==> config.mk <==
export PLATFORM = asap7
export DESIGN_NAME = hazard_ctrl
export DESIGN_NICKNAME = d
export VERILOG_FILES = /design/src/rtl/hazard_ctrl.sv
export SDC_FILE = /design/constraint.sdc
export NUM_CORES = 1
export LEC_CHECK = 0
export ABC_AREA = 1
export BUFFER_PORTS_ARGS = -buffer_cell BUFx4_ASAP7_75t_R
export CAP_MARGIN = 20
export CELL_PAD_IN_SITES_DETAIL_PLACEMENT = 1
export CELL_PAD_IN_SITES_GLOBAL_PLACEMENT = 1
export CORE_MARGIN = 1.5
export CORE_UTILIZATION = 49
export CORNER = BC
export DETAILED_ROUTE_END_ITERATION = 10
export PLACE_DENSITY = 0.92
export SKIP_CTS_REPAIR_TIMING = 1
export SYNTH_ARGS = -nofsm -noshare
export SYNTH_HDL_FRONTEND = slang
export SYNTH_SLANG_ARGS = --single-unit
export TNS_END_PERCENT = 20
==> constraint.sdc <==
# times in ps, capacitances in fF
create_clock -name clk_i -period 465 [get_ports clk_i]
set_input_delay 23.25 -clock clk_i [delete_from_list [all_inputs] [get_ports clk_i]]
set_output_delay 23.25 -clock clk_i [all_outputs]
set_load 1 [all_outputs]
==> src/rtl/hazard_ctrl.sv <==
// -----------------------------------------------------------------------------
// hazard_ctrl
//
// Central pipeline sequencer for the 5-stage MIPS core. Each cycle it decides
// whether the PC and each inter-stage buffer advances, holds or is flushed:
//   - load-use hazards insert exactly one bubble into ID/EX,
//   - a taken branch/jump in ID flushes IF/ID,
//   - a data-memory stall freezes the whole pipeline,
//   - a halt instruction drains the pipeline into a sticky halted state.
// Two saturating performance counters track stall cycles and branch flushes.
//
// Parameters
//   DRAIN_CYCLES  cycles from halt acceptance to halted_o (ID/EX, EX/MEM and
//                 MEM/WB empty out); must be >= 1
//   CNT_W         width of the performance counters
//
// Ports
//   clk_i            clock, all state updates on the rising edge
//   rst_i            asynchronous active-low reset
//   ifid_rs_i        rs field of the instruction in IF/ID
//   ifid_rt_i        rt field of the instruction in IF/ID
//   ifid_use_rt_i    IF/ID instruction reads rt as a source
//   idex_memread_i   ID/EX instruction is a load
//   idex_rt_i        destination register of the ID/EX load
//   branch_taken_i   branch/jump in ID resolved taken
//   halt_i           IF/ID holds a halt instruction
//   dmem_stall_i     data memory not ready this cycle
//   pc_write_o       PC loads the next PC
//   IF_stall_o       IF/ID holds
//   IF_flush_o       IF/ID loads zero (nop)
//   ID_flush_o       ID/EX loads a bubble
//   EX_stall_o       ID/EX holds
//   MEM_stall_o      EX/MEM and MEM/WB hold
//   halted_o         registered, pipeline drained, sticky until reset
//   stall_cycles_o   saturating count of stall cycles
//   flush_count_o    saturating count of taken-branch flushes
// -----------------------------------------------------------------------------
module hazard_ctrl #(
  parameter int DRAIN_CYCLES = 3,
  parameter int CNT_W        = 16
) (
  input  logic             clk_i,
  input  logic             rst_i,
  input  logic [4:0]       ifid_rs_i,
  input  logic [4:0]       ifid_rt_i,
  input  logic             ifid_use_rt_i,
  input  logic             idex_memread_i,
  input  logic [4:0]       idex_rt_i,
  input  logic             branch_taken_i,
  input  logic             halt_i,
  input  logic             dmem_stall_i,
  output logic             pc_write_o,
  output logic             IF_stall_o,
  output logic             IF_flush_o,
  output logic             ID_flush_o,
  output logic             EX_stall_o,
  output logic             MEM_stall_o,
  output logic             halted_o,
  output logic [CNT_W-1:0] stall_cycles_o,
  output logic [CNT_W-1:0] flush_count_o
);

  // Sequencer states
  localparam logic [1:0] ST_RUN    = 2'd0;
  localparam logic [1:0] ST_DRAIN  = 2'd1;
  localparam logic [1:0] ST_HALTED = 2'd2;

  localparam int DRAIN_W = (DRAIN_CYCLES > 1) ? $clog2(DRAIN_CYCLES + 1) : 1;
  localparam logic [DRAIN_W-1:0] DRAIN_LOAD = DRAIN_W'(DRAIN_CYCLES);
  localparam logic [DRAIN_W-1:0] DRAIN_ONE  = DRAIN_W'(1);

  // Performance counter slots
  localparam int CNT_STALL = 0;
  localparam int CNT_FLUSH = 1;

  logic [1:0]         state_q, state_d;
  logic [DRAIN_W-1:0] drain_q, drain_d;
  logic               halted_q, halted_d;

  // Raw control decisions, before reset gating
  logic pc_write_c;
  logic if_stall_c;
  logic if_flush_c;
  logic id_flush_c;
  logic ex_stall_c;
  logic mem_stall_c;

  logic [1:0]            cnt_inc;
  logic [1:0][CNT_W-1:0] cnt_val;

  // Load-use hazard: the load in ID/EX writes a register the IF/ID instruction
  // reads. r0 is never a real dependency. The rt compare only counts when the
  // instruction actually uses rt as a source (e.g. not for an I-type dest).
  logic lu;
  assign lu = idex_memread_i && (idex_rt_i != 5'd0) &&
              ((idex_rt_i == ifid_rs_i) ||
               (ifid_use_rt_i && (idex_rt_i == ifid_rt_i)));

  // ---------------------------------------------------------------------------
  // Next-state and control decode
  // ---------------------------------------------------------------------------
  always_comb begin
    state_d     = state_q;
    drain_d     = drain_q;
    halted_d    = halted_q;
    pc_write_c  = 1'b0;
    if_stall_c  = 1'b0;
    if_flush_c  = 1'b0;
    id_flush_c  = 1'b0;
    ex_stall_c  = 1'b0;
    mem_stall_c = 1'b0;
    cnt_inc     = 2'b00;

    case (state_q)
      ST_RUN: begin
        if (dmem_stall_i) begin
          // Whole-pipeline freeze; every other event is re-evaluated once
          // memory is ready, so nothing is lost by ignoring it here.
          if_stall_c         = 1'b1;
          ex_stall_c         = 1'b1;
          mem_stall_c        = 1'b1;
          cnt_inc[CNT_STALL] = 1'b1;
        end else if (lu) begin
          // Hold the consumer in IF/ID and push a bubble behind the load.
          // Next cycle ID/EX holds the bubble, so the hazard clears itself.
          if_stall_c         = 1'b1;
          id_flush_c         = 1'b1;
          cnt_inc[CNT_STALL] = 1'b1;
        end else if (halt_i) begin
          // Halt advances into ID/EX; nothing younger may follow it.
          if_flush_c = 1'b1;
          drain_d    = DRAIN_LOAD;
          state_d    = ST_DRAIN;
        end else if (branch_taken_i) begin
          pc_write_c         = 1'b1;
          if_flush_c         = 1'b1;
          cnt_inc[CNT_FLUSH] = 1'b1;
        end else begin
          pc_write_c = 1'b1;
        end
      end

      ST_DRAIN: begin
        // Fetch stays frozen and IF/ID stays empty while older work retires.
        // IF_flush takes precedence over any IF/ID hold, so IF_stall stays 0.
        if_flush_c = 1'b1;
        if (dmem_stall_i) begin
          ex_stall_c         = 1'b1;
          mem_stall_c        = 1'b1;
          cnt_inc[CNT_STALL] = 1'b1;
        end else begin
          drain_d = drain_q - DRAIN_ONE;
          // <= guards against a corrupted zero count draining forever
          if (drain_q <= DRAIN_ONE) begin
            state_d  = ST_HALTED;
            halted_d = 1'b1;
          end
        end
      end

      ST_HALTED: begin
        if_flush_c = 1'b1;
      end

      default: begin
        // Unreachable encoding: recover to RUN
        state_d  = ST_RUN;
        drain_d  = '0;
        halted_d = 1'b0;
      end
    endcase
  end

  // ---------------------------------------------------------------------------
  // State registers
  // ---------------------------------------------------------------------------
  always_ff @(posedge clk_i or negedge rst_i) begin
    if (!rst_i) begin
      state_q  <= ST_RUN;
      drain_q  <= '0;
      halted_q <= 1'b0;
    end else begin
      state_q  <= state_d;
      drain_q  <= drain_d;
      halted_q <= halted_d;
    end
  end

  // ---------------------------------------------------------------------------
  // Saturating performance counters. Increments are only raised in RUN and
  // DRAIN, so both counters are frozen once HALTED is reached.
  // ---------------------------------------------------------------------------
  genvar gi;
  generate
    for (gi = 0; gi < 2; gi++) begin : g_perf
      logic [CNT_W-1:0] cnt_q;

      always_ff @(posedge clk_i or negedge rst_i) begin
        if (!rst_i) begin
          cnt_q <= '0;
        end else if (cnt_inc[gi] && (cnt_q != {CNT_W{1'b1}})) begin
          cnt_q <= cnt_q + 1'b1;
        end
      end

      assign cnt_val[gi] = cnt_q;
    end
  endgenerate

  // ---------------------------------------------------------------------------
  // Outputs. The buffers sample the controls on the same edge, so they are
  // combinational; they are forced low while reset is held so nothing in the
  // pipeline (including the PC) moves during reset.
  // ---------------------------------------------------------------------------
  assign pc_write_o     = rst_i & pc_write_c;
  assign IF_stall_o     = rst_i & if_stall_c;
  assign IF_flush_o     = rst_i & if_flush_c;
  assign ID_flush_o     = rst_i & id_flush_c;
  assign EX_stall_o     = rst_i & ex_stall_c;
  assign MEM_stall_o    = rst_i & mem_stall_c;
  assign halted_o       = halted_q;
  assign stall_cycles_o = cnt_val[CNT_STALL];
  assign flush_count_o  = cnt_val[CNT_FLUSH];

endmodule

==> asap7_excerpts/config.mk <==
# From asap7/config.mk (excerpt)
# The design's config.mk overrides what is set with ?=.
export DONT_USE_CELLS          = *x1p*_ASAP7* *xp*_ASAP7*
export DONT_USE_CELLS          += SDF* ICG*
export PLACE_DENSITY ?= 0.60
export MIN_ROUTING_LAYER       ?= M2
export MIN_CLK_ROUTING_LAYER   ?= M4
export MAX_ROUTING_LAYER       ?= M7
==> asap7_excerpts/tech.lef <==
# From asap7/lef/asap7_tech_1x_201209.lef (excerpt)
LAYER M2
  TYPE ROUTING ;
  DIRECTION HORIZONTAL ;
  WIDTH 0.018 ;
  PITCH 0.045 0.036 ;
END M2
LAYER M3
  TYPE ROUTING ;
  DIRECTION VERTICAL ;
  PITCH 0.036 ;
  WIDTH 0.018 ;
END M3
LAYER M4
  TYPE ROUTING ;
  DIRECTION HORIZONTAL ;
  PITCH 0.048 ;
  WIDTH 0.024 ;
END M4
LAYER M5
  TYPE ROUTING ;
  DIRECTION VERTICAL ;
  PITCH 0.048 ;
  WIDTH 0.024 ;
END M5
LAYER M6
  TYPE ROUTING ;
  DIRECTION HORIZONTAL ;
  PITCH 0.064 ;
  WIDTH 0.032 ;
END M6
LAYER M7
  TYPE ROUTING ;
  DIRECTION VERTICAL ;
  PITCH 0.064 ;
  WIDTH 0.032 ;
  TYPE ROUTING ;
  DIRECTION VERTICAL ;
END M7
# From asap7/lef/asap7sc7p5t_28_R_1x_220121a.lef (excerpt)
SITE asap7sc7p5t
  CLASS CORE ;
  SIZE 0.054 BY 0.270 ;
END asap7sc7p5t
==> asap7_excerpts/setRC.tcl <==
# From asap7/setRC.tcl (excerpt)
# kohm/um and fF/um, for estimates until the routed wires are extracted.
set_layer_rc -layer M2 -resistance 4.62311E-02 -capacitance 1.84542E-01
set_layer_rc -layer M3 -resistance 3.63251E-02 -capacitance 1.53955E-01
set_layer_rc -layer M4 -resistance 2.03083E-02 -capacitance 1.89434E-01
set_layer_rc -layer M5 -resistance 1.93005E-02 -capacitance 1.71593E-01
set_layer_rc -layer M6 -resistance 1.18619E-02 -capacitance 1.76146E-01
set_layer_rc -layer M7 -resistance 1.25311E-02 -capacitance 1.47030E-01
set_wire_rc -signal -resistance 3.23151E-02 -capacitance 1.73323E-01
set_wire_rc -clock -resistance 5.13971E-02 -capacitance 1.44549E-01
==> asap7_excerpts/cells.lib <==
/* Parts of the Liberty data used for synthesis and timing (excerpt, values as in the source). It
   holds, for a selection of cell families, the type with the most total area after synthesis of run
   1. It also covers part of the worst setup path after synthesis of run 1. Delay tables are given
   for some arcs of that path, cut to the rows and columns near its slews and loads. Further tables
   are examples, with their first few index points only. Units and nominal conditions, the same in
   each file, are given once. Other cells, attributes and tables are omitted. */
/* asap7/lib/NLDM/asap7sc7p5t_INVBUF_RVT_FF_nldm_220122.lib.gz */
library (asap7sc7p5t_INVBUF_RVT_FF_nldm_211120) {
  delay_model : table_lookup;
  capacitive_load_unit (1,ff);
  leakage_power_unit : "1pW";
  time_unit : "1ps";
  voltage_unit : "1V";
  nom_temperature : 0;
  nom_voltage : 0.77;
  operating_conditions (PVT_0P77V_0C) {
    process : 1;
    temperature : 0;
    voltage : 0.77;
  }
  lu_table_template (delay_template_7x7_x1) {
    variable_1 : input_net_transition;
    variable_2 : total_output_net_capacitance;
  }
  cell (INVx1_ASAP7_75t_R) {
    area : 0.04374;
    leakage_power () {
      value : 32.6162;
    }
    pin (Y) {
      direction : output;
      function : "!A";
    }
    pin (A) {
      direction : input;
      capacitance : 0.683716;
    }
  }
  cell (INVx4_ASAP7_75t_R) {
    area : 0.08748;
    pin (Y) {
      direction : output;
      function : "!A";
      timing () {
        related_pin : "A";
        timing_sense : negative_unate;
        timing_type : combinational;
        cell_rise (delay_template_7x7_x1) {
          index_1 ("40, 80");
          index_2 ("2.88, 5.76, 11.52");
          values ( \
            "11.0882, 15.041, 21.2557", \
            "14.8616, 20.26, 28.5078" \
          );
        }
      }
    }
    pin (A) {
      direction : input;
      capacitance : 2.5933;
    }
  }
}
/* asap7/lib/NLDM/asap7sc7p5t_OA_RVT_FF_nldm_211120.lib.gz */
library (asap7sc7p5t_OA_RVT_FF_nldm_211120) {
  lu_table_template (delay_template_7x7_x1) {
    variable_1 : input_net_transition;
    variable_2 : total_output_net_capacitance;
  }
  power_lut_template (power_template_7x7_x1) {
    variable_1 : input_transition_time;
    variable_2 : total_output_net_capacitance;
  }
  cell (OAI21x1_ASAP7_75t_R) {
    area : 0.11664;
    leakage_power () {
      value : 91.5746;
    }
    pin (Y) {
      direction : output;
      function : "(!A1 * !A2) + (!B)";
      timing () {
        related_pin : "A2";
        timing_sense : negative_unate;
        timing_type : combinational;
        cell_fall (delay_template_7x7_x1) {
          index_1 ("10, 20, 40");
          index_2 ("5.76, 11.52");
          values ( \
            "17.3292, 28.7951", \
            "19.3591, 30.8321", \
            "22.8269, 34.9538" \
          );
        }
      }
      internal_power () {
        related_pin : "B";
        when : "(!A1 * A2)";
        rise_power (power_template_7x7_x1) {
          index_1 ("5, 10");
          index_2 ("0.72, 1.44, 2.88");
          values ( \
            "0.448331, 0.457, 0.469057", \
            "0.437945, 0.443176, 0.454229" \
          );
        }
      }
    }
    pin (A1) {
      direction : input;
      capacitance : 1.23921;
    }
    pin (A2) {
      direction : input;
      capacitance : 1.07892;
    }
    pin (B) {
      direction : input;
      capacitance : 1.37889;
    }
  }
}
/* asap7/lib/NLDM/asap7sc7p5t_SIMPLE_RVT_FF_nldm_211120.lib.gz */
library (asap7sc7p5t_SIMPLE_RVT_FF_nldm_250407) {
  lu_table_template (delay_template_7x7) {
    variable_1 : input_net_transition;
    variable_2 : total_output_net_capacitance;
  }
  cell (NAND2x2_ASAP7_75t_R) {
    area : 0.1458;
    pin (Y) {
      direction : output;
      function : "(!A) + (!B)";
      timing () {
        related_pin : "A";
        timing_sense : negative_unate;
        timing_type : combinational;
        cell_fall (delay_template_7x7) {
          index_1 ("5, 10, 20, 40");
          index_2 ("5.76, 11.52, 23.04");
          values ( \
            "10.1113, 15.9659, 27.6464", \
            "11.1602, 17.0432, 28.7303", \
            "12.9205, 19.0294, 30.757", \
            "15.4334, 22.4071, 34.7201" \
          );
        }
      }
    }
    pin (A) {
      direction : input;
      capacitance : 2.09909;
    }
    pin (B) {
      direction : input;
      capacitance : 2.22176;
    }
  }
  cell (NOR2x1_ASAP7_75t_R) {
    area : 0.08748;
    cell_leakage_power : 45.8729;
    leakage_power () {
      value : 45.8729;
    }
    pin (Y) {
      direction : output;
      function : "(!A * !B)";
    }
    pin (A) {
      direction : input;
      capacitance : 1.08944;
    }
    pin (B) {
      direction : input;
      capacitance : 1.10419;
    }
  }
  cell (NOR2x2_ASAP7_75t_R) {
    area : 0.1458;
    pin (Y) {
      direction : output;
      function : "(!A * !B)";
      timing () {
        related_pin : "A";
        timing_sense : negative_unate;
        timing_type : combinational;
        cell_fall (delay_template_7x7) {
          index_1 ("20, 40, 80");
          index_2 ("1.44, 2.88, 5.76");
          values ( \
            "10.7156, 13.02, 16.8879", \
            "13.7775, 16.8085, 21.8272", \
            "17.9366, 21.8517, 28.4557" \
          );
        }
      }
    }
    pin (A) {
      direction : input;
      capacitance : 2.10831;
    }
    pin (B) {
      direction : input;
      capacitance : 2.22658;
    }
  }
  cell (XOR2x2_ASAP7_75t_R) {
    area : 0.16038;
    cell_leakage_power : 157.72;
    leakage_power () {
      value : 157.72;
    }
    pin (Y) {
      direction : output;
      function : "(A * !B) + (!A * B)";
    }
    pin (A) {
      direction : input;
      capacitance : 0.995826;
    }
    pin (B) {
      direction : input;
      capacitance : 1.08174;
    }
  }
}
/* asap7/lib/NLDM/asap7sc7p5t_SEQ_RVT_FF_nldm_220123.lib */
library (asap7sc7p5t_SEQ_RVT_FF_nldm_220123) {
  power_lut_template (passive_power_template_7x1) {
    variable_1 : input_transition_time;
  }
  cell (DFFASRHQNx1_ASAP7_75t_R) {
    area : 0.37908;
    leakage_power () {
      value : 190.671;
    }
    pin (QN) {
      direction : output;
      function : "IQN";
    }
    pin (CLK) {
      direction : input;
      capacitance : 0.503152;
      internal_power () {
        when : "(!D * !RESETN * !SETN * !QN)";
        rise_power (passive_power_template_7x1) {
          index_1 ("5, 10, 20");
          values ( \
            "0.3345, 0.32966, 0.324972" \
          );
        }
      }
    }
    pin (D) {
      direction : input;
      capacitance : 0.623429;
    }
    pin (RESETN) {
      direction : input;
      capacitance : 0.802909;
    }
    pin (SETN) {
      direction : input;
      capacitance : 1.16446;
    }
    ff (IQN,IQNN) {
      clear : "!SETN";
      clocked_on : "CLK";
      next_state : "!D";
      preset : "!RESETN";
    }
  }
}
---- The excerpt's cells in the synthesized netlist of run 1 ----
cells by type
  cell              number  total area (µm²)
  DFFASRHQNx1       37      14.026
  OAI21x1           62      7.232
  XOR2x2            32      5.132
  NOR2x1            22      1.925
  INVx1             40      1.750
  NAND2x2           3       0.437
  NOR2x2            3       0.437
  INVx4             1       0.087
  other types (29)  97      11.693
  all cells         297     42.719

---- Worst setup path after synthesis of run 1, arc by arc ----
Ideal clock, no wire load.
launch
  kind .................................... flip-flop to flip-flop
  clock arrival at the launching flip-flop .. 0.0 ps
arc by arc
  cell         timing arc  transitions   input slew (ps)  fanout  load (fF)  arc delay (ps)  arrival at the output (ps)
  DFFASRHQNx1  CLK -> QN   rise -> rise  0.0              5       5.70       54.3            54.3
  NOR2x2       A -> Y      rise -> fall  43.5             3       4.50       20.1            74.4
  NAND3x2      A -> Y      fall -> rise  23.2             4       6.00       19.8            94.2
  NOR3x2       A -> Y      rise -> fall  28.8             3       4.97       17.6            111.8
  NAND3x2      A -> Y      fall -> rise  22.2             3       3.10       15.0            126.9
  OAI21x1      A2 -> Y     rise -> fall  20.0             7       9.80       27.4            154.3
  INVx4        A -> Y      fall -> rise  48.0             2       3.48       12.7            167.0
  NAND2x2      A -> Y      rise -> fall  15.5             5       7.50       13.9            180.9
  BUFx12f      A -> Y      fall -> fall  23.6             10      12.25      19.6            200.5
  OAI21x1      A1 -> Y     fall -> rise  10.2             1       0.62       8.9             209.5
at the end point
  arrival time ............................ 209.5 ps
  required time ........................... 450.0 ps
  slack ................................... 240.5 ps

==> results of run 1 <==
-- registers in the layout, indices dropped and copies added, names as in the netlist --
name	flops
stall_cycles_o	16
drain_q	2
state_q	2
halted_o	1
flush_count_o	16
-- power groups by stage --
stage | Sequential, W | Clock [W] | Combinational, W
floorplan | 0.000143 | 0 | 0.000180
global placement | 0.000148 | 0 | 0.000224
detailed placement | 0.000149 | 0 | 0.000231
global route | 0.000148 | 0.0000727 | 0.000240
finish | 0.000146 | 0.0000688 | 0.000229
CTS | 0.000146 | 0.0000698 | 0.000231
-- layout make-up --
cell class / count / area (um2) / share of cell area
Clock buffer: 6 / 0.598 / 0.0114
Inverter: 50 / 2.51 / 0.0480
Multi-Input combinational cell: 200 / 25.1 / 0.480
Sequential cell: 37 / 14.0 / 0.269
Tap cell: 68 / 1.98 / 0.0380
Tie cell: 37 / 1.62 / 0.0310
Timing Repair Buffer: 62 / 6.40 / 0.123
-- worst reg2reg max path, stage delays in order, from the launching register on --
cell	delay, ps
DFFASRHQNx1_ASAP7_75t_R	62
NOR2x2_ASAP7_75t_R	21
NAND3x2_ASAP7_75t_R	21
NOR3x2_ASAP7_75t_R	18
NAND3x2_ASAP7_75t_R	16
OAI21x1_ASAP7_75t_R	54
INVx4_ASAP7_75t_R	20
NAND2x2_ASAP7_75t_R	27
OAI21x1_ASAP7_75t_R	21
-- through the flow --
stage	utilization	total power [W]	hold slack, ps	std cells
3_5_place_dp	0.605	0.000379	38.1	453
4_1_cts	0.612	0.000447	-5.50	459
2_1_floorplan	-	0.000323	6.35	333
3_3_place_gp	0.602	0.000372	38.0	452
6_report	0.613	0.000444	2.49	460
5_1_grt	0.613	0.000461	0.781	460
-- Yosys cell counts, types with 3 or more instances --
library cell	instances	area share
INVx2_ASAP7_75t_R	7	0.0096
NOR3x2_ASAP7_75t_R	3	0.020
NOR2x2_ASAP7_75t_R	3	0.010
DFFASRHQNx1_ASAP7_75t_R	37	0.33
AND3x1_ASAP7_75t_R	7	0.014
NOR2x1_ASAP7_75t_R	22	0.045
NAND2x2_ASAP7_75t_R	3	0.010
XOR2x2_ASAP7_75t_R	32	0.12
XNOR2x2_ASAP7_75t_R	11	0.041
NAND3x1_ASAP7_75t_R	8	0.030
INVx1_ASAP7_75t_R	40	0.041
BUFx3_ASAP7_75t_R	3	0.0061
OAI21x1_ASAP7_75t_R	62	0.17
AOI21x1_ASAP7_75t_R	3	0.0082
NAND2x1_ASAP7_75t_R	18	0.037
AO21x1_ASAP7_75t_R	9	0.018
AND2x2_ASAP7_75t_R	4	0.0082
-- worst paths after layout --
check | start | endpoint | slack [ps] | depth (start not counted)
min reg2reg | stall_cycles_o[14]$_DFFE_PN0P_ | stall_cycles_o[14]$_DFFE_PN0P_ | 38 | 1
max | flush_count_o[0]$_DFFE_PN0P_ | flush_count_o[5]$_DFFE_PN0P_ | 194 | 8
min in group asynchronous | rst_i | flush_count_o[6]$_DFFE_PN0P_ | 5 | 2
min | branch_taken_i | flush_count_o[15]$_DFFE_PN0P_ | 2 | 2
max in group asynchronous | rst_i | stall_cycles_o[12]$_DFFE_PN0P_ | 438 | 2
max reg2reg | flush_count_o[0]$_DFFE_PN0P_ | flush_count_o[5]$_DFFE_PN0P_ | 194 | 8
-- routing by layer --
metal	vias to the layer above	global-route usage	routed length (um)	part of all wire
M7	-	0	0	0
M6	0	0	0	0
M5	0	0.0152	21	0.026
M4	26	0.0232	59	0.073
M3	114	0.151	424	0.52
M2	1526	0.141	304	0.37
M1	1093	-	-	-
-- kinds of logic (layout without fill, tap and decap cells) --
| family | after synthesis | in the layout | synth area share |
|---|---|---|---|
| compound gates | 80 | 80 | 0.216 |
| xor+xnor | 43 | 43 | 0.161 |
| buf+inv | 59 | 118 | 0.0833 |
| flops | 37 | 37 | 0.328 |
| other cells | 1 | 37 | 0.00102 |
| simple gates | 77 | 77 | 0.210 |
==> flow_summary.html, run 1 <==
<table>
<tr><th>Metric</th><th>Value</th></tr>
<tr><th colspan="2">Synth</th></tr>
<tr><td>Register bit total from synthesis</td><td>37</td></tr>
<tr><td>Share of flip-flops with an asynchronous set or reset after synthesis</td><td>1.00</td></tr>
<tr><td>Share of the yosys chip area belonging to registers</td><td>0.328</td></tr>
<tr><td>Distinct cell type count of the synthesized netlist</td><td>37</td></tr>
<tr><td>Synth warnings</td><td>1</td></tr>
<tr><td>Ys flop type</td><td>DFFASRHQNx1_ASAP7_75t_R</td></tr>
<tr><td>Synth Cell Area</td><td>42.7 um2</td></tr>
<tr><td>Syn avg cell area</td><td>0.144 um2</td></tr>
<tr><td>Instance count of the mapped netlist</td><td>297</td></tr>
<tr><th colspan="2">STA</th></tr>
<tr><td>Post-route setup slack</td><td>194 ps</td></tr>
<tr><td>Transition at the pin with the smallest max-transition slack</td><td>147 ps</td></tr>
<tr><td>Sum of negative setup slack</td><td>0 ps</td></tr>
<tr><td>Skew final</td><td>3.71 ps</td></tr>
<tr><td>Post-route clock period utilization</td><td>0.582</td></tr>
<tr><td>Hold Fails Final Rpt</td><td>0</td></tr>
<tr><td>Maximum operating frequency</td><td>3700 MHz</td></tr>
<tr><td>Pins over their slew limit</td><td>0</td></tr>
<tr><td>Final critical path time including I/O delays and setup</td><td>271 ps</td></tr>
<tr><td>Remaining max-slew budget at the tightest pin</td><td>0.540</td></tr>
<tr><td>Setup repair after global routing missed its margin</td><td>no</td></tr>
<tr><td>Final setup violation count</td><td>0</td></tr>
<tr><th colspan="2">Power and ir drop</th></tr>
<tr><td>Share of total power in sequential cells</td><td>0.329</td></tr>
<tr><td>Worst vdd rail ir drop</td><td>2420 uV</td></tr>
<tr><td>Cell area power density</td><td>8500 mW/mm2</td></tr>
<tr><td>Static leakage</td><td>29.4 nW</td></tr>
<tr><td>Net switching share of the total power</td><td>0.419</td></tr>
<tr><td>Switching Power</td><td>0.000186 W</td></tr>
<tr><td>Clock group share of total power</td><td>0.155</td></tr>
<tr><td>P_int</td><td>0.000258 W</td></tr>
<tr><td>Combinational fraction of design power</td><td>0.516</td></tr>
<tr><th colspan="2">Placement</th></tr>
<tr><td>Gpl congestion</td><td>0.506</td></tr>
<tr><td>Post-detailed-placement half-perimeter wirelength</td><td>667 um</td></tr>
<tr><td>Post-placement worst setup slack</td><td>197 ps</td></tr>
<tr><td>Placed instance area</td><td>51.6 um2</td></tr>
<tr><td>Number of input and output port buffers inserted</td><td>60</td></tr>
<tr><th colspan="2">Final layout</th></tr>
<tr><td>Leading cell types in the layout, fill and taps excluded</td><td>OAI21x1_ASAP7_75t_R (62), BUFx4_ASAP7_75t_R (60), INVx1_ASAP7_75t_R (40), DFFASRHQNx1_ASAP7_75t_R (37), TIEHIx1_ASAP7_75t_R (37)</td></tr>
<tr><td>ANT cells</td><td>0</td></tr>
<tr><td>Final Instance Area</td><td>52.2 um2</td></tr>
<tr><td>Final layout net count</td><td>415</td></tr>
<tr><td>Most frequent standard cell in the layout excluding fill and tap cells</td><td>OAI21x1_ASAP7_75t_R</td></tr>
<tr><td>Layout-stage area growth over the synthesis result</td><td>22.3%</td></tr>
<tr><td>Fill cell instance count of the final layout</td><td>616</td></tr>
<tr><td>Share of final-layout standard cells stronger than drive strength 1</td><td>0.365</td></tr>
<tr><th colspan="2">Floorplanning</th></tr>
<tr><td>Placeable core area</td><td>85.3 um2</td></tr>
<tr><td>I/O pin total</td><td>61</td></tr>
<tr><td>Die Ht</td><td>12.3 um</td></tr>
<tr><td>Site Rows</td><td>34</td></tr>
<tr><td>Starting density of the core</td><td>0.501</td></tr>
<tr><td>Die Area</td><td>152 um2</td></tr>
<tr><td>Die width</td><td>12.3 um</td></tr>
<tr><th colspan="2">Global routing</th></tr>
<tr><td>Global-route wire length before repair</td><td>1.37 mm</td></tr>
<tr><td>Via count of the first global-routing pass</td><td>2876</td></tr>
<tr><td>Global-route congestion overflow total</td><td>0</td></tr>
<tr><td>Global-route usage over all layers</td><td>0.0684</td></tr>
<tr><td>Pin count of the biggest net entering global routing</td><td>42</td></tr>
<tr><th colspan="2">Job</th></tr>
<tr><td>Number of violations of the max-capacitance limit</td><td>0</td></tr>
<tr><th colspan="2">Routing</th></tr>
<tr><td>Remaining antenna violation count</td><td>0</td></tr>
<tr><td>Routed WL per cell</td><td>1.76 um</td></tr>
<tr><td>Number of DRC markers in iteration 0</td><td>43</td></tr>
<tr><td>First-pass detailed-route iteration total</td><td>3</td></tr>
<tr><td>Vias per Instance</td><td>6.00</td></tr>
<tr><td>Detailed-route via count</td><td>2759</td></tr>
<tr><td>Drt drc</td><td>0</td></tr>
<tr><td>Wirelength, routed</td><td>811 um</td></tr>
<tr><th colspan="2">Worst setup path</th></tr>
<tr><td>Sort of element at the start of the critical path</td><td>flop</td></tr>
<tr><td>List of cells traversed by the critical path</td><td>NOR2x2, NAND3x2, NOR3x2, NAND3x2, OAI21x1, INVx4, NAND2x2, OAI21x1</td></tr>
<tr><td>Required @ worst endpoint</td><td>492 ps</td></tr>
<tr><td>Number of buffer and inverter instances along the worst setup path</td><td>1</td></tr>
<tr><td>CP endpoint kind</td><td>flop</td></tr>
<tr><td>Arrival time reported for the critical path endpoint</td><td>298 ps</td></tr>
<tr><td>Crit path largest cell delay</td><td>62 ps</td></tr>
<tr><td>Largest delay contributor family on the critical path</td><td>simple AND/OR/NAND/NOR gates</td></tr>
<tr><td>CP max FO</td><td>16</td></tr>
<tr><td>Startpoint-to-endpoint class of the critical path</td><td>reg2reg</td></tr>
<tr><td>Crit-path slowest cell</td><td>DFFASRHQNx1_ASAP7_75t_R</td></tr>
<tr><th colspan="2">Clock tree</th></tr>
<tr><td>CTS Buf Count</td><td>5</td></tr>
<tr><td>Count of H-tree levels built during CTS</td><td>2</td></tr>
<tr><td>CTS tree</td><td>built</td></tr>
<tr><td>Number of sinks on the clock net</td><td>37</td></tr>
<tr><td>Number of buffers on the longest clock path</td><td>2</td></tr>
<tr><td>CTS clock-pin slew for the worst setup and hold paths</td><td>24 ps</td></tr>
<tr><td>Library cell used as clock root buffer</td><td>BUFx2_ASAP7_75t_R</td></tr>
<tr><td>Clock latency reported for the late side of the worst-skew pair</td><td>39 ps</td></tr>
<tr><th colspan="2">Outcome</th></tr>
<tr><td>Outcome</td><td>finished, final reports clean</td></tr>
<tr><th colspan="2">Worst hold path</th></tr>
<tr><td>Kind of path behind the tightest hold check</td><td>in2reg</td></tr>
</table>
(Power assumes the default switching activity.)
==> run 2, diff against run 1 <==
Settings changed: ABC_AREA 1 to 0, CORE_UTILIZATION 49 to 43, PLACE_DENSITY 0.92 to 0.85.
Clock period 465 ps to 278 ps, I/O delays scaled along.
==> run 2 against run 1 <==
Synthesized area shrank 25%. Critical path depth is 2 lower. Cell area is 19% lower. Sequential share of layout area up 6.2 points. Register-to-register slack worse by 170 ps. Via count down 17%. Global-route usage decreased by 0.59 points. Clock power rose by 58%. Combinational power rose by 99%. Maximum frequency is 6.0% higher. Count of clock-buffer cells in the layout rose by 1. Critical path type unchanged. Highest routed layer unchanged.
==> flow_summary.html, run 2 <==
<table>
<tr><th>Metric</th><th>Value</th></tr>
<tr><th colspan="2">Worst hold path</th></tr>
<tr><td>Kind of path behind the tightest hold check</td><td>in2async</td></tr>
<tr><th colspan="2">STA</th></tr>
<tr><td>Skew final</td><td>3.88 ps</td></tr>
<tr><td>Hold Fails Final Rpt</td><td>0</td></tr>
<tr><td>Sum of negative setup slack</td><td>0 ps</td></tr>
<tr><td>Maximum operating frequency</td><td>3920 MHz</td></tr>
<tr><td>Post-route setup slack</td><td>22.8 ps</td></tr>
<tr><td>Remaining max-slew budget at the tightest pin</td><td>0.744</td></tr>
<tr><td>Final setup violation count</td><td>0</td></tr>
<tr><td>Setup repair after global routing missed its margin</td><td>no</td></tr>
<tr><td>Final critical path time including I/O delays and setup</td><td>255 ps</td></tr>
<tr><td>Transition at the pin with the smallest max-transition slack</td><td>81.9 ps</td></tr>
<tr><td>Post-route clock period utilization</td><td>0.918</td></tr>
<tr><td>Pins over their slew limit</td><td>0</td></tr>
<tr><th colspan="2">Synth</th></tr>
<tr><td>Area share of the largest cell type after synthesis</td><td>0.436</td></tr>
<tr><td>Ys flop type</td><td>DFFASRHQNx1_ASAP7_75t_R</td></tr>
<tr><td>Synth Cell Area</td><td>32.2 um2</td></tr>
<tr><td>Register bit total from synthesis</td><td>37</td></tr>
<tr><td>Distinct cell type count of the synthesized netlist</td><td>31</td></tr>
<tr><td>Share of the yosys chip area belonging to registers</td><td>0.436</td></tr>
<tr><td>Commonest cells in the netlist</td><td>INVx1_ASAP7_75t_R (44), DFFASRHQNx1_ASAP7_75t_R (37), XNOR2x1_ASAP7_75t_R (19), XNOR2x2_ASAP7_75t_R (15), AND4x1_ASAP7_75t_R (12)</td></tr>
<tr><td>Complex-gate fraction of the synthesized area</td><td>0.0834</td></tr>
<tr><td>Synth warnings</td><td>1</td></tr>
<tr><td>Share of flip-flops with an asynchronous set or reset after synthesis</td><td>1.00</td></tr>
<tr><td>Main combinational cell family by area after synthesis</td><td>simple AND/OR/NAND/NOR gates</td></tr>
<tr><td>Top post-synthesis cells by area</td><td>DFFASRHQNx1_ASAP7_75t_R (44%), XNOR2x1_ASAP7_75t_R (10%), XNOR2x2_ASAP7_75t_R (7.5%)</td></tr>
<tr><td>Top cell type by total area after synthesis</td><td>DFFASRHQNx1_ASAP7_75t_R</td></tr>
<tr><td>Synthesized-area fraction occupied by adder cells</td><td>0</td></tr>
<tr><td>Syn avg cell area</td><td>0.146 um2</td></tr>
<tr><td>Leading cell type by number of instances after synthesis</td><td>INVx1_ASAP7_75t_R</td></tr>
<tr><td>XOR/XNOR share of the synthesized area</td><td>0.178</td></tr>
<tr><td>Basic-gate share of the synthesized area counting and, or, nand and nor cells</td><td>0.220</td></tr>
<tr><td>Instance count of the mapped netlist</td><td>220</td></tr>
<tr><th colspan="2">Global routing</th></tr>
<tr><td>Via count of the first global-routing pass</td><td>2282</td></tr>
<tr><td>Grt peak-use layer</td><td>M2</td></tr>
<tr><td>Global-route usage over all layers</td><td>0.0625</td></tr>
<tr><td>Global-route track usage on M4</td><td>0.0273</td></tr>
<tr><td>Pin count of the biggest net entering global routing</td><td>43</td></tr>
<tr><td>Global-route congestion overflow total</td><td>0</td></tr>
<tr><td>M3 global-route usage</td><td>0.126</td></tr>
<tr><td>Global-route wire length before repair</td><td>1.12 mm</td></tr>
<tr><td>M2 Use GR</td><td>0.134</td></tr>
<tr><th colspan="2">Final layout</th></tr>
<tr><td>Share of final-layout standard cells stronger than drive strength 1</td><td>0.359</td></tr>
<tr><td>Most frequent standard cell in the layout excluding fill and tap cells</td><td>BUFx4_ASAP7_75t_R</td></tr>
<tr><td>Layout-stage area growth over the synthesis result</td><td>31.9%</td></tr>
<tr><td>Fill cell instance count of the final layout</td><td>536</td></tr>
<tr><td>Leading cell types in the layout, fill and taps excluded</td><td>BUFx4_ASAP7_75t_R (60), INVx1_ASAP7_75t_R (44), DFFASRHQNx1_ASAP7_75t_R (37), TIEHIx1_ASAP7_75t_R (37), XNOR2x1_ASAP7_75t_R (19)</td></tr>
<tr><td>Final core utilization</td><td>0.590</td></tr>
<tr><td>Final layout net count</td><td>348</td></tr>
<tr><td>ANT cells</td><td>0</td></tr>
<tr><td>Cell Count, Final, Fillers Out</td><td>388</td></tr>
<tr><th colspan="2">Power and ir drop</th></tr>
<tr><td>Cell area power density</td><td>22000 mW/mm2</td></tr>
<tr><td>Static leakage</td><td>24.9 nW</td></tr>
<tr><td>Worst vdd rail ir drop</td><td>4290 uV</td></tr>
<tr><th colspan="2">Outcome</th></tr>
<tr><td>Outcome</td><td>finished, final reports clean</td></tr>
<tr><th colspan="2">Routing</th></tr>
<tr><td>Number of DRC markers in iteration 0</td><td>38</td></tr>
<tr><td>First-pass detailed-route iteration total</td><td>2</td></tr>
<tr><td>Detailed-route via count</td><td>2296</td></tr>
<tr><td>Remaining antenna violation count</td><td>0</td></tr>
<tr><td>Drt drc</td><td>0</td></tr>
<tr><td>Vias per Instance</td><td>5.92</td></tr>
<tr><td>Routed WL per cell</td><td>1.74 um</td></tr>
<tr><td>Wirelength, routed</td><td>676 um</td></tr>
<tr><th colspan="2">Worst setup path</th></tr>
<tr><td>CP endpoint kind</td><td>flop</td></tr>
<tr><td>Depth of the most critical reg-to-reg path</td><td>6</td></tr>
<tr><td>Critical R2R Launch</td><td>stall_cycles_o[2]$_DFFE_PN0P_</td></tr>
<tr><td>Reg-to-reg critical path endpoint</td><td>stall_cycles_o[12]$_DFFE_PN0P_</td></tr>
<tr><td>List of cells traversed by the critical path</td><td>OR5x1, OR5x1, AND2x2, AOI22x1, OR5x1, XNOR2x2</td></tr>
<tr><td>Number of buffer and inverter instances along the worst setup path</td><td>0</td></tr>
<tr><td>Arrival time reported for the critical path endpoint</td><td>280 ps</td></tr>
<tr><td>Most prevalent standard cell on the critical path</td><td>OR5x1_ASAP7_75t_R</td></tr>
<tr><td>Crit path largest cell delay</td><td>51 ps</td></tr>
<tr><td>Largest delay contributor family on the critical path</td><td>simple AND/OR/NAND/NOR gates</td></tr>
<tr><td>Reg2Reg Setup Slack</td><td>23 ps</td></tr>
<tr><td>Startpoint-to-endpoint class of the critical path</td><td>reg2reg</td></tr>
<tr><td>Crit-path slowest cell</td><td>DFFASRHQNx1_ASAP7_75t_R</td></tr>
<tr><td>Required @ worst endpoint</td><td>303 ps</td></tr>
<tr><td>CP max FO</td><td>14</td></tr>
<tr><td>Sort of element at the start of the critical path</td><td>flop</td></tr>
<tr><th colspan="2">Floorplanning</th></tr>
<tr><td>Starting density of the core</td><td>0.448</td></tr>
<tr><td>I/O pin total</td><td>61</td></tr>
<tr><td>Placeable core area</td><td>71.9 um2</td></tr>
<tr><td>Die Ht</td><td>11.6 um</td></tr>
<tr><td>Site Rows</td><td>31</td></tr>
<tr><td>Die width</td><td>11.6 um</td></tr>
<tr><td>Die Area</td><td>136 um2</td></tr>
<tr><th colspan="2">Placement</th></tr>
<tr><td>Placed instance count</td><td>377</td></tr>
<tr><td>Post-detailed-placement half-perimeter wirelength</td><td>545 um</td></tr>
<tr><td>Gpl congestion</td><td>0.519</td></tr>
<tr><td>Post-placement worst setup slack</td><td>26.9 ps</td></tr>
<tr><td>Number of input and output port buffers inserted</td><td>60</td></tr>
<tr><th colspan="2">Clock tree</th></tr>
<tr><td>Library cell used as clock root buffer</td><td>BUFx2_ASAP7_75t_R</td></tr>
<tr><td>Count of H-tree levels built during CTS</td><td>2</td></tr>
<tr><td>Clock latency reported for the late side of the worst-skew pair</td><td>39 ps</td></tr>
<tr><td>CTS Buf Count</td><td>5</td></tr>
<tr><td>Number of buffers on the longest clock path</td><td>2</td></tr>
<tr><td>CTS clock-pin slew for the worst setup and hold paths</td><td>25 ps</td></tr>
<tr><td>Number of sinks on the clock net</td><td>37</td></tr>
<tr><td>CTS tree</td><td>built</td></tr>
<tr><th colspan="2">Job</th></tr>
<tr><td>Number of violations of the max-capacitance limit</td><td>0</td></tr>
</table>
-- run 2: changes by cell type after synthesis, moves of 7 or more --
cell / delta
OR3x1_ASAP7_75t_R: +10
NOR2x1_ASAP7_75t_R: -18
AND4x1_ASAP7_75t_R: +11
NAND3x1_ASAP7_75t_R: -8
XOR2x2_ASAP7_75t_R: -32
OAI21x1_ASAP7_75t_R: -56
INVx2_ASAP7_75t_R: -7
NAND2x1_ASAP7_75t_R: -12
OR5x1_ASAP7_75t_R: +7
XNOR2x1_ASAP7_75t_R: +19
-- run 2: routing by layer --
layer  wire length [um]  vias up  part of all wire
M7                    0        -                 0
M6                    0        0                 0
M5                   23        0             0.034
M4                   69       31              0.10
M3                  332      133              0.49
M2                  251     1260              0.37
M1                    -      872                 -
-- run 2: worst min-delay path, delay by kind of cell --
| family | cells | cell delay (ps) |
|---|---|---|
| buf+inv | 3 | 51 |
-- run 2: cells by family (layout without fill, tap and decap cells) --
logic type / Yosys count / in the layout
buf+inv: 51 / 121
flops: 37 / 37
other cells: 1 / 37
simple gates: 73 / 73
compound gates: 24 / 24
xor+xnor: 34 / 34
-- run 2: cell type report --
type,instances,area (um2),area share
clock buffer,7,0.612,0.0144
inverter,44,1.92,0.0454
multi-input combinational,131,15.5,0.365
sequential,37,14.0,0.331
tap,62,1.81,0.0426
tie,37,1.62,0.0381
timing repair buffer,70,6.94,0.164
-- run 2: per-stage QoR --
step	instance area, um2	hold WS, ps	total power (W)
after floorplan	33.7	-3.00	0.000659
after global placement	41.5	29.1	0.000829
after detailed placement	41.5	29.8	0.000838
after CTS	42.1	-13.2	0.000944
after global routing	42.4	3.16	0.000977
final	42.4	3.98	0.000935
-- run 2: report_power, final --
part           internal (W)  switching [W]  leakage (nW)
Sequential         0.000292      0.0000787          4.40
Clock             0.0000450      0.0000636         0.413
Combinational      0.000264       0.000191          20.0
Total              0.000602       0.000334          24.9
-- run 2: worst max path at each step --
stage / startpoint / endpoint / slack [ps] / cells after the start
2_1_floorplan: stall_cycles_o[1]$_DFFE_PN0P_ / stall_cycles_o[10]$_DFFE_PN0P_ / 50 / 7
3_3_place_gp: stall_cycles_o[2]$_DFFE_PN0P_ / stall_cycles_o[4]$_DFFE_PN0P_ / 33 / 6
3_5_place_dp: stall_cycles_o[2]$_DFFE_PN0P_ / stall_cycles_o[4]$_DFFE_PN0P_ / 27 / 6
4_1_cts: stall_cycles_o[2]$_DFFE_PN0P_ / stall_cycles_o[12]$_DFFE_PN0P_ / 24 / 6
5_1_grt: stall_cycles_o[2]$_DFFE_PN0P_ / stall_cycles_o[12]$_DFFE_PN0P_ / 15 / 6
6_report: stall_cycles_o[2]$_DFFE_PN0P_ / stall_cycles_o[12]$_DFFE_PN0P_ / 23 / 6
==> run 3, diff against run 2 <==
Settings changed: CELL_PAD_IN_SITES_DETAIL_PLACEMENT 1 to 2, CELL_PAD_IN_SITES_GLOBAL_PLACEMENT 1 to 2, CORE_UTILIZATION 43 to 38, PLACE_DENSITY 0.85 to 0.9.
Clock period 278 ps to 305 ps, I/O delays scaled along.
==> run 3 against run 2 <==
Power shrank 9.5%. Final cell count shrank 0.52%. Hold slack gained 1.9 ps. Combinational power shrank 15%. Cell area shrank 0.79%. Worst setup slack gained 20 ps. Global-route usage shrank 0.14 points. First-iteration DRC count grew 130%. Flip-flop and latch count is the same. Critical endpoint unchanged. Largest cell class unchanged. Largest power group unchanged.
==> flow_summary.html, run 3 (synthesized netlist as in run 2, its figures left out) <==
<table>
<tr><th>Metric</th><th>Value</th></tr>
<tr><th colspan="2">Clock tree</th></tr>
<tr><td>CTS clock-pin slew for the worst setup and hold paths</td><td>25 ps</td></tr>
<tr><td>CTS Buf Count</td><td>5</td></tr>
<tr><td>CTS tree</td><td>built</td></tr>
<tr><td>Number of buffers on the longest clock path</td><td>2</td></tr>
<tr><td>Clock latency reported for the late side of the worst-skew pair</td><td>38 ps</td></tr>
<tr><td>Count of H-tree levels built during CTS</td><td>2</td></tr>
<tr><td>Library cell used as clock root buffer</td><td>BUFx2_ASAP7_75t_R</td></tr>
<tr><td>Number of sinks on the clock net</td><td>37</td></tr>
<tr><th colspan="2">Worst setup path</th></tr>
<tr><td>CP max FO</td><td>14</td></tr>
<tr><td>Critical R2R Launch</td><td>stall_cycles_o[1]$_DFFE_PN0P_</td></tr>
<tr><td>Arrival time reported for the critical path endpoint</td><td>288 ps</td></tr>
<tr><td>Startpoint-to-endpoint class of the critical path</td><td>reg2reg</td></tr>
<tr><td>Reg2Reg Setup Slack</td><td>43 ps</td></tr>
<tr><td>Reg-to-reg critical path endpoint</td><td>stall_cycles_o[12]$_DFFE_PN0P_</td></tr>
<tr><td>CP endpoint kind</td><td>flop</td></tr>
<tr><td>Sort of element at the start of the critical path</td><td>flop</td></tr>
<tr><td>Required @ worst endpoint</td><td>330 ps</td></tr>
<tr><td>Depth of the most critical reg-to-reg path</td><td>6</td></tr>
<tr><th colspan="2">Final layout</th></tr>
<tr><td>Most frequent standard cell in the layout excluding fill and tap cells</td><td>BUFx4_ASAP7_75t_R</td></tr>
<tr><td>Share of final-layout standard cells stronger than drive strength 1</td><td>0.347</td></tr>
<tr><td>Final Instance Area</td><td>42.1 um2</td></tr>
<tr><td>ANT cells</td><td>0</td></tr>
<tr><td>Layout-stage area growth over the synthesis result</td><td>30.9%</td></tr>
<tr><td>Final layout net count</td><td>343</td></tr>
<tr><td>Final core utilization</td><td>0.515</td></tr>
<tr><td>Leading cell types in the layout, fill and taps excluded</td><td>BUFx4_ASAP7_75t_R (60), INVx1_ASAP7_75t_R (44), DFFASRHQNx1_ASAP7_75t_R (37), TIEHIx1_ASAP7_75t_R (37), XNOR2x1_ASAP7_75t_R (19)</td></tr>
<tr><th colspan="2">Routing</th></tr>
<tr><td>M2 layer wirelength in the final routing</td><td>273 um</td></tr>
<tr><td>Detailed-route via count</td><td>2316</td></tr>
<tr><td>Vias per Instance</td><td>6.00</td></tr>
<tr><td>Number of DRC markers in iteration 0</td><td>88</td></tr>
<tr><td>Drt drc</td><td>0</td></tr>
<tr><td>First-pass detailed-route iteration total</td><td>2</td></tr>
<tr><td>Routed WL per cell</td><td>1.90 um</td></tr>
<tr><td>Remaining antenna violation count</td><td>0</td></tr>
<tr><td>WL M3</td><td>366 um</td></tr>
<tr><td>Wirelength, routed</td><td>735 um</td></tr>
<tr><td>Sum of M4 wire segment lengths after detailed routing</td><td>65 um</td></tr>
<tr><th colspan="2">Power and ir drop</th></tr>
<tr><td>Cell area power density</td><td>20100 mW/mm2</td></tr>
<tr><td>Static leakage</td><td>24.4 nW</td></tr>
<tr><td>Worst vdd rail ir drop</td><td>4790 uV</td></tr>
<tr><th colspan="2">STA</th></tr>
<tr><td>Sum of negative setup slack</td><td>0 ps</td></tr>
<tr><td>Post-route setup slack</td><td>42.5 ps</td></tr>
<tr><td>Transition at the pin with the smallest max-transition slack</td><td>80.9 ps</td></tr>
<tr><td>Setup repair after global routing missed its margin</td><td>no</td></tr>
<tr><td>Final critical path time including I/O delays and setup</td><td>262 ps</td></tr>
<tr><td>Pins over their slew limit</td><td>0</td></tr>
<tr><td>Maximum operating frequency</td><td>3810 MHz</td></tr>
<tr><td>Final setup violation count</td><td>0</td></tr>
<tr><td>Remaining max-slew budget at the tightest pin</td><td>0.747</td></tr>
<tr><td>Hold Fails Final Rpt</td><td>0</td></tr>
<tr><td>Skew final</td><td>3.22 ps</td></tr>
<tr><td>Hold Slack</td><td>5.88 ps</td></tr>
<tr><td>Post-route clock period utilization</td><td>0.861</td></tr>
<tr><th colspan="2">Floorplanning</th></tr>
<tr><td>Placeable core area</td><td>81.8 um2</td></tr>
<tr><td>Die Ht</td><td>12.2 um</td></tr>
<tr><td>Die Area</td><td>149 um2</td></tr>
<tr><td>I/O pin total</td><td>61</td></tr>
<tr><td>Die width</td><td>12.2 um</td></tr>
<tr><td>Site Rows</td><td>33</td></tr>
<tr><td>Starting density of the core</td><td>0.393</td></tr>
<tr><th colspan="2">Global routing</th></tr>
<tr><td>Pin count of the biggest net entering global routing</td><td>43</td></tr>
<tr><td>Global-route wire length before repair</td><td>1.19 mm</td></tr>
<tr><td>Global-route congestion overflow total</td><td>0</td></tr>
<tr><td>Global-route usage over all layers</td><td>0.0611</td></tr>
<tr><td>Via count of the first global-routing pass</td><td>2385</td></tr>
<tr><th colspan="2">Placement</th></tr>
<tr><td>Post-detailed-placement half-perimeter wirelength</td><td>591 um</td></tr>
<tr><td>Post-placement worst setup slack</td><td>46.2 ps</td></tr>
<tr><td>Placed instance area</td><td>41.2 um2</td></tr>
<tr><td>Gpl congestion</td><td>0.526</td></tr>
<tr><td>Number of input and output port buffers inserted</td><td>60</td></tr>
<tr><th colspan="2">Worst hold path</th></tr>
<tr><td>Kind of path behind the tightest hold check</td><td>in2async</td></tr>
<tr><th colspan="2">Outcome</th></tr>
<tr><td>Outcome</td><td>finished, final reports clean</td></tr>
<tr><th colspan="2">Job</th></tr>
<tr><td>Number of violations of the max-capacitance limit</td><td>0</td></tr>
</table>
-- run 3: cell types whose count changed in the layout (fill, tap and decap cells not counted) --
cell and delta:
BUFx8_ASAP7_75t_R -1, BUFx2_ASAP7_75t_R -1, BUFx3_ASAP7_75t_R -5, BUFx12_ASAP7_75t_R +1
-- run 3: cell type report --
cell class                 count  area (um2)
clock buffer                   6       0.598
fill                         560        39.7
inverter                      44        1.92
multi-input combinational    131        15.5
sequential                    37        14.0
tap                           66        1.92
tie                           37        1.62
timing repair buffer          65        6.50
-- run 3: worst max path at each step --
stage	depth (start not counted)	endpoint	from	slack, ps
6_report	6	stall_cycles_o[12]$_DFFE_PN0P_	stall_cycles_o[1]$_DFFE_PN0P_	43
5_1_grt	6	stall_cycles_o[12]$_DFFE_PN0P_	stall_cycles_o[1]$_DFFE_PN0P_	34
4_1_cts	6	stall_cycles_o[12]$_DFFE_PN0P_	stall_cycles_o[1]$_DFFE_PN0P_	42
3_5_place_dp	6	stall_cycles_o[4]$_DFFE_PN0P_	stall_cycles_o[1]$_DFFE_PN0P_	46
3_3_place_gp	6	stall_cycles_o[4]$_DFFE_PN0P_	stall_cycles_o[1]$_DFFE_PN0P_	53
2_1_floorplan	7	stall_cycles_o[10]$_DFFE_PN0P_	stall_cycles_o[1]$_DFFE_PN0P_	77
-- run 3: where the power goes --
part | switching (W) | internal (W)
logic | 0.000158 | 0.000230
registers | 0.0000896 | 0.000266
clock network | 0.0000586 | 0.0000443
total | 0.000306 | 0.000540
-- run 3: critical path, stage by stage (launching register included) --
cell and delay [ps]:
DFFASRHQNx1_ASAP7_75t_R 59, OR5x1_ASAP7_75t_R 44, OR5x1_ASAP7_75t_R 35, AND2x2_ASAP7_75t_R 19, AOI22x1_ASAP7_75t_R 38, OR5x1_ASAP7_75t_R 31
XNOR2x2_ASAP7_75t_R 21
-- run 3: per-layer routing --
layer,vias up,track usage,share of wire
M5,0,0.0181,0.039
M2,1297,0.124,0.37
M7,-,0,0
M6,0,0,0
M1,863,-,-
M3,129,0.128,0.50
M4,27,0.0271,0.088
-- run 3: stage by stage --
stage	total power (W)	std cells
3_3_place_gp	0.000744	376
4_1_cts	0.000854	382
3_5_place_dp	0.000754	376
5_1_grt	0.000882	386
2_1_floorplan	0.000601	256
6_report	0.000847	386
